$ cat src/rtl/arb_requester.sv
// Client-side requester for a request/grant arbiter: queues burst commands, holds request
// until every beat of the active burst is granted, then drops request for one cycle.
module arb_requester #(
  parameter int unsigned DEPTH   = 4,
  parameter int unsigned LEN_W   = 4,
  parameter int unsigned TIMEOUT = 15
) (
  input  logic                           clk,
  input  logic                           reset,
  input  logic                           cmd_valid,
  input  logic [LEN_W-1:0]               cmd_len,
  output logic                           cmd_ready,
  output logic                           request,
  input  logic                           grant,
  output logic                           beat,
  output logic                           done,
  output logic                           timeout_err,
  output logic [$clog2(DEPTH+1)-1:0]     pending
);

  localparam int unsigned PTR_W  = $clog2(DEPTH);
  localparam int unsigned CNT_W  = $clog2(DEPTH+1);
  localparam int unsigned WAIT_W = $clog2(TIMEOUT+1);

  localparam logic [1:0] IDLE = 2'd0;
  localparam logic [1:0] BUSY = 2'd1;
  localparam logic [1:0] GAP  = 2'd2;

  logic [LEN_W-1:0]  mem [DEPTH];
  logic [PTR_W-1:0]  wr_ptr_q, rd_ptr_q;
  logic [CNT_W-1:0]  count_q;
  logic [1:0]        state_q, state_d;
  logic [LEN_W-1:0]  remaining_q, remaining_d;
  logic [WAIT_W-1:0] wait_q, wait_d;
  logic              request_q;
  logic              timeout_q, timeout_d;
  logic              push, pop, empty;

  assign empty       = (count_q == '0);
  assign cmd_ready   = (count_q != CNT_W'(DEPTH));
  assign push        = cmd_valid & cmd_ready;
  assign pending     = count_q;
  assign request     = request_q;
  assign beat        = request_q & grant;
  assign done        = beat & (remaining_q == '0);
  assign timeout_err = timeout_q;

  // GAP pops directly when work is waiting, so back-to-back bursts see exactly one low cycle.
  always_comb begin
    state_d     = state_q;
    remaining_d = remaining_q;
    wait_d      = wait_q;
    timeout_d   = 1'b0;
    pop         = 1'b0;
    unique case (state_q)
      IDLE, GAP: begin
        if (!empty) begin
          pop         = 1'b1;
          remaining_d = mem[rd_ptr_q];
          wait_d      = '0;
          state_d     = BUSY;
        end else begin
          state_d = IDLE;
        end
      end
      BUSY: begin
        if (beat) begin
          if (remaining_q != '0) begin
            remaining_d = remaining_q - 1'b1;
            wait_d      = '0;
          end else begin
            state_d = GAP;
          end
        end else if (wait_q == WAIT_W'(TIMEOUT - 1)) begin
          wait_d    = WAIT_W'(TIMEOUT);
          timeout_d = 1'b1;
          state_d   = GAP;
        end else begin
          wait_d = wait_q + 1'b1;
        end
      end
      default: state_d = IDLE;
    endcase
  end

  always_ff @(posedge clk or posedge reset) begin
    if (reset) begin
      state_q     <= IDLE;
      remaining_q <= '0;
      wait_q      <= '0;
      request_q   <= 1'b0;
      timeout_q   <= 1'b0;
    end else begin
      state_q     <= state_d;
      remaining_q <= remaining_d;
      wait_q      <= wait_d;
      request_q   <= (state_d == BUSY);
      timeout_q   <= timeout_d;
    end
  end

  always_ff @(posedge clk or posedge reset) begin
    if (reset) begin
      wr_ptr_q <= '0;
      rd_ptr_q <= '0;
      count_q  <= '0;
    end else begin
      if (push) wr_ptr_q <= wr_ptr_q + 1'b1;
      if (pop)  rd_ptr_q <= rd_ptr_q + 1'b1;
      if (push && !pop)      count_q <= count_q + 1'b1;
      else if (pop && !push) count_q <= count_q - 1'b1;
    end
  end

  always_ff @(posedge clk) begin
    if (push) mem[wr_ptr_q] <= cmd_len;
  end

endmodule

$ cat config.mk
export PLATFORM = asap7
export DESIGN_NAME = arb_requester
export DESIGN_NICKNAME = d
export VERILOG_FILES = /design/src/rtl/arb_requester.sv
export SDC_FILE = /design/constraint.sdc
export NUM_CORES = 1
export LEC_CHECK = 0
export ABC_AREA = 0
export BUFFER_PORTS_ARGS = -buffer_cell BUFx3_ASAP7_75t_R
export CORE_MARGIN = 2
export CORE_UTILIZATION = 59
export CORNER = BC
export DETAILED_ROUTE_END_ITERATION = 16
export PLACE_DENSITY = 0.8
export SKIP_CTS_REPAIR_TIMING = 1
export SYNTH_ARGS = -nofsm -noshare
export SYNTH_HDL_FRONTEND = slang
export SYNTH_SLANG_ARGS = --single-unit
$ cat constraint.sdc
# times in ps, capacitances in fF
create_clock -name clk -period 230 [get_ports clk]
set_input_delay 11.5 -clock clk [delete_from_list [all_inputs] [get_ports clk]]
set_output_delay 11.5 -clock clk [all_outputs]
set_load 0.5 [all_outputs]
# [Word-level counts from Yosys, hierarchy flattened]
# Memory sizes are Yosys's and may differ from the RTL's.
# Index checks and enable logic that the tools add are counted.
[word_totals] reg_bits=19 ramBits=16 in_bits=8 output_inout_bits=8 word_cells=63 memories=1
[op_classes] n_addsub=6 eq_ne=9 n_mux=23 n_bitwise=3 reduce_logical=13
[mem_list] memory="mem" words=4 word_bits=4 read_ports=1 rd_ports_with_merged_regs=0 write_ports=1 line="29" text="logic [LEN_W-1:0] mem [DEPTH];"
[ops] cell="$mux W4" count=7
[ops] cell="$pmux W4 S2" count=2
[ops] cell="$mux W1" count=8
[ops] cell="$mux W2" count=3
[ops] cell="$mux W3" count=2
[ops] cell="$ne A2 B2 Y1 const B" count=3
[ops] cell="$ne A3 B3 Y1 const B" count=2
[ops] cell="$add A2 B1 Y2 const B" count=2
[ops] cell="$add A4 B1 Y4 const B" count=1
[ops] cell="$eq A2 B1 Y1 const B" count=2
[ops] cell="$eq A4 B4 Y1 const B" count=1
[ops] cell="$logic_not A4 Y1" count=1
[ops] cell="$pmux W2 S2" count=1
[ops] cell="$reduce_and A4 Y1" count=1
[ops] cell="$reduce_bool A2 Y1" count=2
[ops] cell="$reduce_bool A4 Y1" count=1
[ops] cell="$sub A4 B1 Y4 const B" count=1
[ops] cell="$add A3 B1 Y3 const B" count=1
[ops] cell="$and A1 B1 Y1" count=3
[ops] cell="$logic_not A3 Y1" count=1
[ops] cell="$reduce_and A3 Y1" count=1
[ops] cell="$sub A3 B1 Y3 const B" count=1
[ops] cell="$eq A2 B2 Y1 const B" count=1
[ops] cell="$logic_and A1 B1 Y1" count=2
[ops] cell="other kinds (3)" count=4

# [Logic depth before layout (Yosys ltp)]
# Gate-level depths: netlist (run 1).
[depth] word_depth=6 depth_mapped=8 mapped_depth_nobuf=5

# [Worst setup path after synthesis (run 1)]
# No wires, ideal clock.
[synth_timing] path_kind="register to register" startpoint="reg count_q[1] (netlist: pending[1])" endpoint="reg remaining_q[3]" setup_ps=15.3 t_arrival_ps=161.2 required_ps=214.7 slack_ps=53.5 path_stages_with_launch=8 path_buffers=2 synth_period_minus_slack_ps=176.5 path_cell_list="DFFASRHQNx1 > NAND2x2 > OA21x2 > BUFx6f > AO21x1 > BUFx2 > OAI21x1 > AOI22x1"
[synth_between] elab_chain_len=3
[synth_lines] element="start, declared" line="31" text="logic [CNT_W-1:0] count_q;"
[synth_lines] element="start signal, assigned" line="110" text="if (push && !pop) count_q <= count_q + 1'b1;"
[synth_lines] element="start signal, assigned" line="111" text="else if (pop && !push) count_q <= count_q - 1'b1;"
[synth_lines] element="$logic_not A3 Y1" line="39" text="assign empty = (count_q == '0);"
[synth_lines] element="$ne A2 B2 Y1 (no line)"
[synth_lines] element="$reduce_and A4 Y1 (no line)"
[synth_lines] element="end signal, assigned" line="95" text="remaining_q <= remaining_d;"
[synth_lines] element="end, declared" line="33" text="logic [LEN_W-1:0] remaining_q, remaining_d;"
# Every way passes these cells.
# A chain may end at the register's enable or synchronous reset.

# [Final worst setup path (run 1)]
[layout_timing] startpoint="reg remaining_q[0]" endpoint="out done"
[layout_between] elab_chain_len=2
[layout_lines] element="$logic_not A4 Y1" line="45" text="assign done = beat & (remaining_q == '0);"
[layout_lines] element="$and A1 B1 Y1" line="45"
[layout_lines] element="end, declared" line="16" text="output logic done,"
# Every way passes these cells.

==> results of run 1 <==
## per-stage QoR
stage	hold slack [ps]	area, um2	power (uW)	setup slack (ps)
after detailed placement	29.0	28.4	1080	46.6
after global routing	3.59	30.3	1310	29.4
final	5.54	30.3	1280	33.9
after global placement	28.9	28.4	1070	51.1
after floorplan	15.1	26.5	1030	53.5
after CTS	-15.2	29.5	1270	34.3
## per-layer routing
metal / part of all wire (%) / global-route usage (%) / up-vias
M2: 35 / 9.85 / 981
M5: 2.7 / 1.41 / 0
M6: 0 / 0 / 0
M3: 51 / 9.93 / 102
M4: 11 / 2.59 / 14
M1: - / - / 691
M7: 0 / 0 / -
## final cells by class
cell class | instances | area share, %
multi-input combinational | 127 | 41.6
sequential | 34 | 37.9
timing repair buffer | 26 | 6.98
tap | 46 | 4.43
clock buffer | 7 | 3.22
inverter | 18 | 2.98
tie | 18 | 2.60
clock inverter | 1 | 0.241
## worst max-delay path by stage
stage	endpoint	slack, ps
5_1_grt	done	29
2_1_floorplan	remaining_q[3]	54
3_3_place_gp	remaining_q[0]	51
3_5_place_dp	remaining_q[0]	47
4_1_cts	done	34
6_report	done	34
## sequential cells by signal, summed over array words and instances, names as in the netlist
register / flops
mem: 16
timeout_err: 1
wait_q: 4
state_q: 2
wr_ptr_q: 2
remaining_q: 4
rd_ptr_q: 2
pending: 3
## cell families after synthesis
logic type,after synthesis,synth area share (%)
buffers and inverters,26,6.33
AND/OR/NAND/NOR,72,25.2
AO/OA/AOI/OAI,46,18.1
XOR/XNOR,9,5.60
flip-flops,34,44.6
other,1,0.170
## synthesized netlist by cell type
master,instances,area [um2]
AND3x1,16,1.40
AND4x1,2,0.204
BUFx6f,2,0.292
OR3x1,8,0.700
OR2x2,2,0.175
NAND2x2,1,0.146
INVx2,1,0.0583
OA21x2,6,0.612
OAI21x1,4,0.467
AOI21x1,3,0.350
AND2x2,14,1.22
NAND3x1,1,0.160
INVx1,16,0.700
XNOR2x2,8,1.28
OR4x1,3,0.306
TIEHIx1,1,0.0437
AOI22x1,2,0.292
OAI22x1,2,0.292
XOR2x2,1,0.160
DFFASRHQNx1,18,6.82
OA211x2,4,0.467
NOR2x1,13,1.14
BUFx2,6,0.437
DFFHQNx1,16,4.67
AO21x1,25,2.19
INVx8,1,0.146
NAND2x1,12,1.05
## cell usage in the layout, fill, tap and decap left out, types with 2 or more instances in the layout
cell type    Yosys  final
OA211x2          4      4
OR4x1            3      3
OA21x2           6      6
DFFASRHQNx1     18     18
AOI21x1          3      3
AND4x1           2      2
AND2x2          14     14
XNOR2x2          8      8
OR3x1            8      8
AND3x1          16     16
OR2x2            2      2
OAI22x1          2      2
BUFx2            6     16
INVx1           16     16
OAI21x1          4      4
AOI22x1          2      2
BUFx3            0     15
NOR2x1          13     13
AO21x1          25     25
DFFHQNx1        16     16
TIEHIx1          1     18
NAND2x1         12     12
## critical path, stage by stage (launching register included)
cell and delay [ps]:
DFFASRHQNx1 61, AND3x1 33, AND2x2 21, AND2x2 17, BUFx3 13
## power breakdown
group / switching [uW] / internal (uW) / leakage, uW
clock: 82.0 / 109 / 0.000875
sequential: 131 / 385 / 0.00452
combinational: 251 / 319 / 0.0117
total: 464 / 813 / 0.0171
==> impl.org, run 1 <==
** Outcome
- Run status :: finished clean

** Hold path
- The worst hold path was traced through 4 stages.
- The worst hold path terminates at mem[3][0].
- Hold_sp :: cmd_len[0]
- The min-delay analysis places its worst path in the category in -> reg.

** Drt
- Using the TritonRoute via totals, the vias-per-cell ratio works out to 6.45.
- The pre-antenna-repair detailed-routing pass consisted of 3 iterations.
- After the first detailed-routing iteration, the DRC count stood at 21.
- Once detail routing completed, the nets flagged for antenna violations numbered 0.
- Number of design rule violations left after detail routing :: 0
- Total length of routed M3 wires :: 229 um
- After detailed routing, the total wire length is 446 um.
- Summed over all nets, wire length on M4 after detailed routing comes to 48 um.
- WL per Instance :: 1.61 um
- Across all layers, the routed design uses 1788 vias.
- For this block, wires on M2 add up to 156 um.

** Worst setup path
- Measured in cells, the most critical reg-to-reg path has a length of 5.
- The startpoint identified for the worst register-to-register timing path is pending[2].
- In this run the critical register-to-register path is captured at remaining_q[0].
- Required arrival time at the worst endpoint :: 219 ps
- Arrival @ worst endpoint :: 185 ps
- Worst setup path category :: reg -> out
- Max FO, Critical Path :: 6
- Tracing the worst setup path back leads to its startpoint at remaining_q[0].
- The worst setup path is captured at an output pin.
- Register-to-Register Setup Slack :: 42 ps
- Kind of start point of the critical path :: flop

** Power
- In this run the power density over the cells is 42100 nW/um2.
- VDD sags by at most 12.4 mV.
- Summed over all cells, the static leakage comes to 0.0171 uW.

** Yosys
- Averaged over all synthesized cells, the footprint is 0.137 um2.
- In this run the cell area of the synthesized design comes to 25.8 um2.
- For this run, the register share of the synthesized area comes to 44.6%.
- In this run, synthesis produced a sequential element count of 34.
- Ys Warns :: 1
- The cell count after synthesis came out at 188.
- Synthesis instantiated 27 different standard cells from the library.

** STA
- Adding up every negative setup slack in the final design gives 0 ps.
- For the pin with the worst max-slew slack, the measured transition is 112 ps.
- The count of pins over their slew limit is 0.
- Max transition margin :: 65.1%
- Time the final worst path needs with I/O delays and setup :: 196 ps
- In the finished design, the share of the clock period the worst path needs comes to 85.2%.
- Setup violations remaining at the end of the flow were counted as 0.
- Setup repair after global routing left no endpoint under its margin.
- The final hold violation count is 0.
- Achievable Freq :: 5100 MHz
- The clock arrives with 2.84 ps of skew.

** Placed design
- Number of cells after detailed placement :: 258
- Number of port buffers :: 15
- Routability-driven placement finished with a final weighted congestion of 0.527.
- DP HPWL :: 332 um

** Clock tree
- The cell sitting at the root of the clock tree is a BUFx2.
- Bufs on Longest Clock Path :: 2
- The clock net in this run drives a total of 34 sinks.
- Counting the buffers created by CTS gives 5.
- After clock tree synthesis, the clock-pin slew on the worst setup and hold paths is 26 ps.
- At the later pin of the worst-skew pair, clock insertion delay measures 39 ps.
- Depth of the CTS H-tree :: 2
- TritonCTS built the clock tree.

** Global route
- Entering global routing, the biggest net connects 19 pins.
- The first global-routing pass estimated 708 um of wire.
- Global router's overall resource usage :: 4.88%
- For this run the aggregate overflow at the end of global routing stands at 0.
- Number of global-route vias before repair :: 1583

** Final layout
- The multi-input combinational cells in the finished layout cover a total of 12.6 um2.
- Non-Filler Instances :: 277
- Combined flip-flop and latch cell area :: 11.5 um2
- At the end of the flow the core is filled with cells to 74.7%.
- Share of layout cells above drive strength 1 :: 31.2%
- Layout Area Growth over Synthesis :: 17.5%
- Final nets :: 238
- Fillers :: 200
- 0 antenna diodes ended up in the layout.

** Floorplanning
- Chip Width :: 10.6 um
- Total Die Area :: 113 um2
- Floorplan core area :: 40.6 um2
- I/O pin count :: 16
- Vert. Die Dim :: 10.6 um
- Starting Density :: 63.5%
- In this run the core area contains 23 standard-cell rows.

** Job
- Reported max-cap violation count :: 0
Note: power is estimated with default switching activity, not from simulation.
==> inputs of run 2 (changes only) <==
--- a/config.mk
+++ b/config.mk
@@ -13,2 +13,3 @@
 export DETAILED_ROUTE_END_ITERATION = 16
+export GPL_TIMING_DRIVEN = 1
 export PLACE_DENSITY = 0.8
==> constraint.sdc (replaced) <==
# times in ps, capacitances in fF
create_clock -name clk -period 230 [get_ports clk]
set_input_delay 34.5 -clock clk [delete_from_list [all_inputs] [get_ports clk]]
set_output_delay 34.5 -clock clk [all_outputs]
set_load 0.5 [all_outputs]
==> impl.org, run 2 (same netlist as run 1, synthesis figures left out) <==
** Outcome
- Run status: finished clean (unchanged).

** STA
- Slew at the pin closest to its max-slew limit :: 111 ps (was 112 ps)
- Hold violation count in the final report :: 0 (unchanged)
- The fmax is 4560 MHz (was 5100 MHz).
- Number of max-slew violations in the final report :: 0 (unchanged)
- The total setup violations reported at the end of the flow is 0 (unchanged).
- The relative max-transition margin came to 65.5% (was 65.1%).
- Clock skew after layout :: 3.21 ps (was 2.84 ps)
- Final clock period utilization by the worst path :: 95.3% (was 85.2%)
- Setup repair after global routing missed its margin: no (unchanged).
- The minimum period implied by the final worst setup slack is 219 ps (was 196 ps).
- The final total negative setup slack came to 0 ps (unchanged).

** Worst setup path
- The delay of the slowest cell on the worst path is 61 ps (about the same).
- The highest net fanout along the worst path came to 6 (unchanged).
- The critical path data arrival time is 185 ps (about the same).
- Cell with the largest stage delay on the worst path :: DFFASRHQNx1 (unchanged)
- The endpoint type of the worst setup path is an output pin (unchanged).
- Critical path, cell by cell: AND3x1, AND2x2, AND2x2, BUFx3 (unchanged).
- Worst setup path category :: reg -> out (unchanged)
- Kind of start point of the critical path :: flop (unchanged)
- The endpoint required time on the critical path came to 196 ps (was 219 ps).
- The library cell appearing most often on the critical path is AND2x2 (unchanged).

** Power
- The largest vdd supply drop was 12.4 mV (about the same).
- The net switching power figure was 461 uW (was 464 uW).
- LEAKAGE :: 0.0166 uW (was 0.0171 uW)
- Switching part of the total :: 36.3% (about the same)
- The fraction of power consumed by the clock network is 14.9% (was 15.0%).
- Comb pwr share :: 44.5% (was 44.6%)
- Internal Power :: 809 uW (was 813 uW)
- The sequential power share is 40.6% (was 40.4%).
- The power density relative to cell area was 43100 nW/um2 (was 42100 nW/um2).

** Floorplanning
- Total Die Area :: 113 um2 (unchanged)
- Vert. Die Dim :: 10.6 um (unchanged)
- The area of the placeable core is 40.6 um2 (unchanged).
- The starting utilization of the core area is 63.5% (unchanged).
- The width of the chip was 10.6 um (unchanged).
- Cell row count :: 23 (unchanged)
- The count of pins on the block boundary came to 16 (unchanged).

** Global route
- The number of global-route vias before repair came to 1583 (unchanged).
- The M4 layer usage reported by global route was 2.59% (unchanged).
- The global-route congestion overflow total is 0 (unchanged).
- The pin count of the biggest net entering global routing was 19 (unchanged).
- First-pass GRT wire length :: 708 um (unchanged)
- Global router's overall resource usage :: 4.88% (unchanged)
- Global routing M2 resource utilization :: 9.85% (unchanged)
- The most heavily used metal layer in global routing is M3 (unchanged).
- The M3 track demand over resource in global routing was 9.93% (unchanged).

** Drt
- The initial DRC count came to 10 (was 21).
- The first-pass iteration count of the detailed router is 3 (unchanged).
- The total number of vias is 1736 (was 1788).
- The remaining antenna violation count after routing was 0 (unchanged).
- Number of design rule violations left after detail routing :: 0 (unchanged)
- The aggregate routed wire length came to 437 um (was 446 um).
- The post-detailed-route via-to-cell ratio is 6.53 (was 6.45).
- The wire length per cell was 1.64 um (was 1.61 um).

** Hold path
- The classification of the worst-slack hold path was in -> reg (unchanged).

** Placed design
- The count of port buffers added during placement is 15 (unchanged).
- The HPWL after detailed placement is 332 um (unchanged).
- Final RePlAce weighted congestion :: 0.527 (unchanged)

** Final layout
- Commonest cells after routing, fill and taps aside: AO21x1 (25), DFFASRHQNx1 (18), TIEHIx1 (18) (unchanged).
- The post-route core utilization was 72.7% (was 74.7%).
- The most common library cell in the layout ignoring fill and taps was AO21x1 (unchanged).
- The final-stage net count is 227 (was 238).
- The layout overhead on the synthesized area came to 14.4% (was 17.5%).
- Share of layout cells above drive strength 1 :: 27.7% (was 31.2%)
- The largest register by flop count is mem (unchanged).
- The number of fill cells in the layout is 205 (was 200).
- Leading registers by flop count :: mem (16), remaining_q (4), wait_q (4) (unchanged)
- Antenna diode instance count :: 0 (unchanged)
- Max reg flops :: 16 (unchanged)

** Clock tree
- Clock sink count :: 34 (unchanged)
- The maximum count of clock buffers along a single path was 2 (unchanged).
- The H-tree depth reported by CTS is 2 (unchanged).
- The number of CTS-inserted buffers came to 5 (unchanged).
- The latest clock arrival within the worst-skew pair was 39 ps (about the same).
- Clock transition at the registers of the reported paths :: 25 ps (was 26 ps)
- The CTS tree is built (unchanged).
- Buffer type at the clock tree root :: BUFx2 (unchanged)

** Job
- Reported max-cap violation count :: 0 (unchanged)
run 2: critical path, delay by kind of cell (launching register included):
kind / cells / cell delay, ps
DFF: 1 / 61
buffers and inverters: 1 / 13
and+or+nand+nor: 3 / 71
run 2: metrics by stage:
stage	worst slack, ps	cell area (um2)	instances	total power [uW]	hold slack, ps
finish	10.8	29.5	266	1270	8.64
global route	6.45	29.5	266	1310	6.35
CTS	11.3	29.5	266	1270	7.82
detailed placement	46.6	28.4	258	1080	44.0
global placement	51.1	28.4	258	1070	43.2
floorplan	53.5	26.5	205	1030	38.1
run 2: power groups by stage:
stage	sequential (uW)	combinational [uW]	clock, uW
final	516	565	190
after global routing	524	586	199
after CTS	515	565	192
after detailed placement	523	562	0
after global placement	520	552	0
after floorplan	489	538	0
run 2: final cells by class:
cell class                 instances  area (um2)  area share, %
multi-input combinational        127        12.6           42.8
sequential                        34        11.5           39.0
tap                               46        1.34           4.55
timing repair buffer              15        1.31           4.45
clock buffer                       7       0.977           3.31
inverter                          18       0.904           3.06
tie                               18       0.787           2.67
clock inverter                     1      0.0729          0.247
run 2: layer usage:
metal,part of all wire [%],routed length [um]
M6,0,0
M5,2.3,10
M4,11,47
M7,0,0
M2,35,154
M3,51,224
run 2: final timing paths:
path / startpoint / end / slack [ps] / cells after the start
setup reg to reg: pending[2] / remaining_q[0] / 41 / 5
hold reg to reg: remaining_q[2] / remaining_q[2] / 45 / 1
max in group asynchronous: reset / wait_q[3] / 193 / 2
min in group asynchronous: reset / wr_ptr_q[1] / 17 / 2
setup / recovery: remaining_q[0] / done / 11 / 4
hold / removal: cmd_len[1] / mem[0][1] / 9 / 2
==> inputs of run 3 (changes only) <==
Settings changed: CORE_UTILIZATION 59 to 53, MAX_ROUTING_LAYER from default to M5, PLACE_DENSITY 0.8 to 0.76, SETUP_SLACK_MARGIN from default to 50.0.
Clock period 230 ps to 190 ps, I/O delays scaled along.
==> impl.org, run 3 (same netlist as run 1, synthesis figures left out) <==
** Outcome
- Run status: finished clean (unchanged).

** Power
- The power density relative to cell area was 50300 nW/um2 (was 43100 nW/um2).
- Maximum ir drop on the vdd rail :: 9.14 mV (was 12.4 mV)
- The total leakage power was 0.0211 uW (was 0.0166 uW).

** STA
- Max transition margin :: 62.9% (was 65.5%)
- Achievable Freq :: 5620 MHz
- Worst Slack Setup Final :: 12.1 ps (was 10.8 ps)
- Setup TNS :: 0 ps (unchanged)
- The final hold violation count is 0 (unchanged).
- Slew at the pin closest to its max-slew limit :: 119 ps (was 111 ps)
- Time the final worst path needs with I/O delays and setup :: 178 ps
- The post-route clock skew was 3.72 ps (was 3.21 ps).
- Final clock period utilization by the worst path :: 93.6%
- The count of pins over their slew limit is 0 (unchanged).
- Setup repair after global routing missed its margin: yes (was no).
- The total setup violations reported at the end of the flow is 0 (unchanged).

** Worst setup path
- Worst setup path category :: reg -> out (unchanged)
- The cell count of the worst reg-to-reg path came to 7 (was 5).
- The critical path data arrival time is 149 ps (was 185 ps).
- The highest net fanout along the worst path was 2 (was 6).
- Register-to-Register Setup Slack :: 14 ps (was 41 ps)
- The terminus of the critical flop-to-flop path was remaining_q[2] (was remaining_q[0]).
- Required arrival time at the worst endpoint :: 162 ps (was 196 ps)
- The kind of start point of the critical path is a flop (unchanged).
- The endpoint type of the worst setup path is an output pin (unchanged).
- Start of the worst register-to-register path :: state_q[0] (was pending[2])

** Drt
- Detailed-route wire length :: 501 um (was 437 um)
- The amount of wire on M3 after detailed routing came to 254 um (was 224 um).
- First-pass detailed-route iteration total :: 4 (was 3)
- The highest metal layer with signal wires was M5 (unchanged).
- The total number of vias is 1911 (was 1736).
- The post-detailed-route DRC marker count is 0 (unchanged).
- The initial DRC count was 9 (was 10).
- WL per Instance :: 1.63 um (was 1.64 um)
- The M4 layer wire length in the routed design came to 41 um (was 47 um).
- Number of nets still failing antenna checks after routing :: 0 (unchanged)
- The total routed wire length on the M2 layer was 189 um (was 154 um).
- The post-detailed-route via-to-cell ratio was 6.22 (was 6.53).

** Final layout
- The post-route core utilization came to 72.9% (was 72.7%).
- Leading registers by flop count: mem (16), remaining_q (4), wait_q (4) (unchanged).
- Biggest register :: mem (unchanged)
- Area of the multi-input gates :: 13.6 um2 (was 12.6 um2)
- The number of fill cells in the layout came to 236 (was 205).
- The final-stage net count is 264 (was 227).
- The area taken by flip-flops and latches is 11.5 um2 (unchanged).
- Max reg flops :: 16 (unchanged)
- Commonest cells after routing, fill and taps aside :: BUFx3 (42), AO21x1 (23), DFFASRHQNx1 (18), TIEHIx1 (18), DFFHQNx1 (16) (was AO21x1 (25), DFFASRHQNx1 (18), TIEHIx1 (18))
- The most common library cell in the layout ignoring fill and taps is BUFx3 (was AO21x1).
- The fraction of layout instances using a drive strength above 1 was 42.8% (was 27.7%).
- Layout Area Growth over Synthesis :: 32.0% (was 14.4%)
- The antenna cell count is 0 (unchanged).

** Placed design
- Final RePlAce weighted congestion :: 0.632 (was 0.527)
- The minimum setup slack after placement was 11.1 ps (was 46.6 ps).
- DP HPWL :: 346 um (was 332 um)
- Number of port buffers :: 15 (unchanged)

** Global route
- The global-route congestion overflow total was 0 (unchanged).
- The pin count of the biggest net entering global routing is 19 (unchanged).
- The overall global routing resource usage is 5.89% (was 4.88%).
- The number of global-route vias before repair is 1658 (was 1583).
- First-pass GRT wire length :: 737 um (was 708 um)

** Clock tree
- Depth of the CTS H-tree :: 2 (unchanged)
- Source-to-sink clock delay at the later pin of the worst-skew pair :: 38 ps (was 39 ps)
- The number of CTS-inserted buffers came to 5 (unchanged).
- CTS tree :: built (unchanged)
- Clock transition at the registers of the reported paths :: 24 ps (was 25 ps)
- The root buffer selected by CTS is BUFx2 (unchanged).
- The total number of clock tree sinks is 34 (unchanged).
- The maximum count of clock buffers along a single path is 2 (unchanged).

** Floorplanning
- I/O pin count :: 16 (unchanged)
- Vert. Die Dim :: 11.0 um (was 10.6 um)
- The width of the chip is 11.0 um (was 10.6 um).
- The area of the placeable core came to 46.7 um2 (was 40.6 um2).
- Total Die Area :: 120 um2 (was 113 um2)
- Starting Density :: 55.2% (was 63.5%)
- Cell row count :: 25 (was 23)

** Hold path
- The startpoint of the most critical hold path is cmd_len[2] (was cmd_len[1]).
- Number of instances on the worst hold path :: 2 (unchanged)
- Endpoint of the worst hold-timing path :: mem[1][2] (was mem[0][1])
- Hold Crit Class :: in -> reg (unchanged)

** Job
- The max-cap violation count was 0 (unchanged).
## run 3: changes by cell type in the layout (fill, tap and decap cells not counted), moves of 2 or more
cell / previous run / this run
AND2x2: 14 / 8
AND2x4: 0 / 6
AND3x1: 16 / 12
AND3x4: 0 / 4
AO21x1: 25 / 23
AO21x2: 0 / 2
BUFx3: 15 / 42
BUFx6f: 0 / 10
INVx1: 16 / 14
INVx2: 1 / 3
OR3x1: 8 / 6
OR3x2: 0 / 2
## run 3: layout make-up
type | instances | share of cell area (%)
multi-input combinational | 127 | 40.0
sequential | 34 | 33.8
timing repair buffer | 52 | 15.1
tap | 50 | 4.28
inverter | 18 | 2.83
tie | 18 | 2.31
clock buffer | 6 | 1.41
clock inverter | 2 | 0.343
## run 3: worst max-delay path: stages, from the launching register on
cell and delay (ps):
DFFASRHQNx1 48, AND3x4 25, AND2x4 14, AND2x4 14, BUFx6f 11
## run 3: metal layers
metal  GRT usage (%)  vias to the layer above
M5              1.42                        0
M4              1.80                       15
M2              9.64                     1044
M1                 -                      743
M6                 -                        0
M3              9.12                      109
M7                 -                        -
## run 3: report_power, final
group,internal (uW),switching [uW]
registers,466,117
logic,573,410
clock network,52.3,93.7
## run 3: how the worst max path moves through the flow
stage                         from              to  cells after the start
global route        remaining_q[2]            done                      4
CTS                 remaining_q[1]            done                      4
detailed placement      pending[2]  remaining_q[0]                      5
finish              remaining_q[2]            done                      4
global placement        pending[2]  remaining_q[0]                      5
floorplan               pending[1]  remaining_q[0]                      6
## run 3: stage by stage
step / hold WS [ps] / cells / cell area (um2) / power (uW)
after global placement: 44.0 / 268 / 29.3 / 1330
after floorplan: 32.1 / 205 / 26.8 / 1260
after global routing: 1.86 / 307 / 34.0 / 1760
after detailed placement: 44.2 / 268 / 29.3 / 1350
final: 3.65 / 307 / 34.0 / 1710
after CTS: 3.16 / 276 / 29.9 / 1490
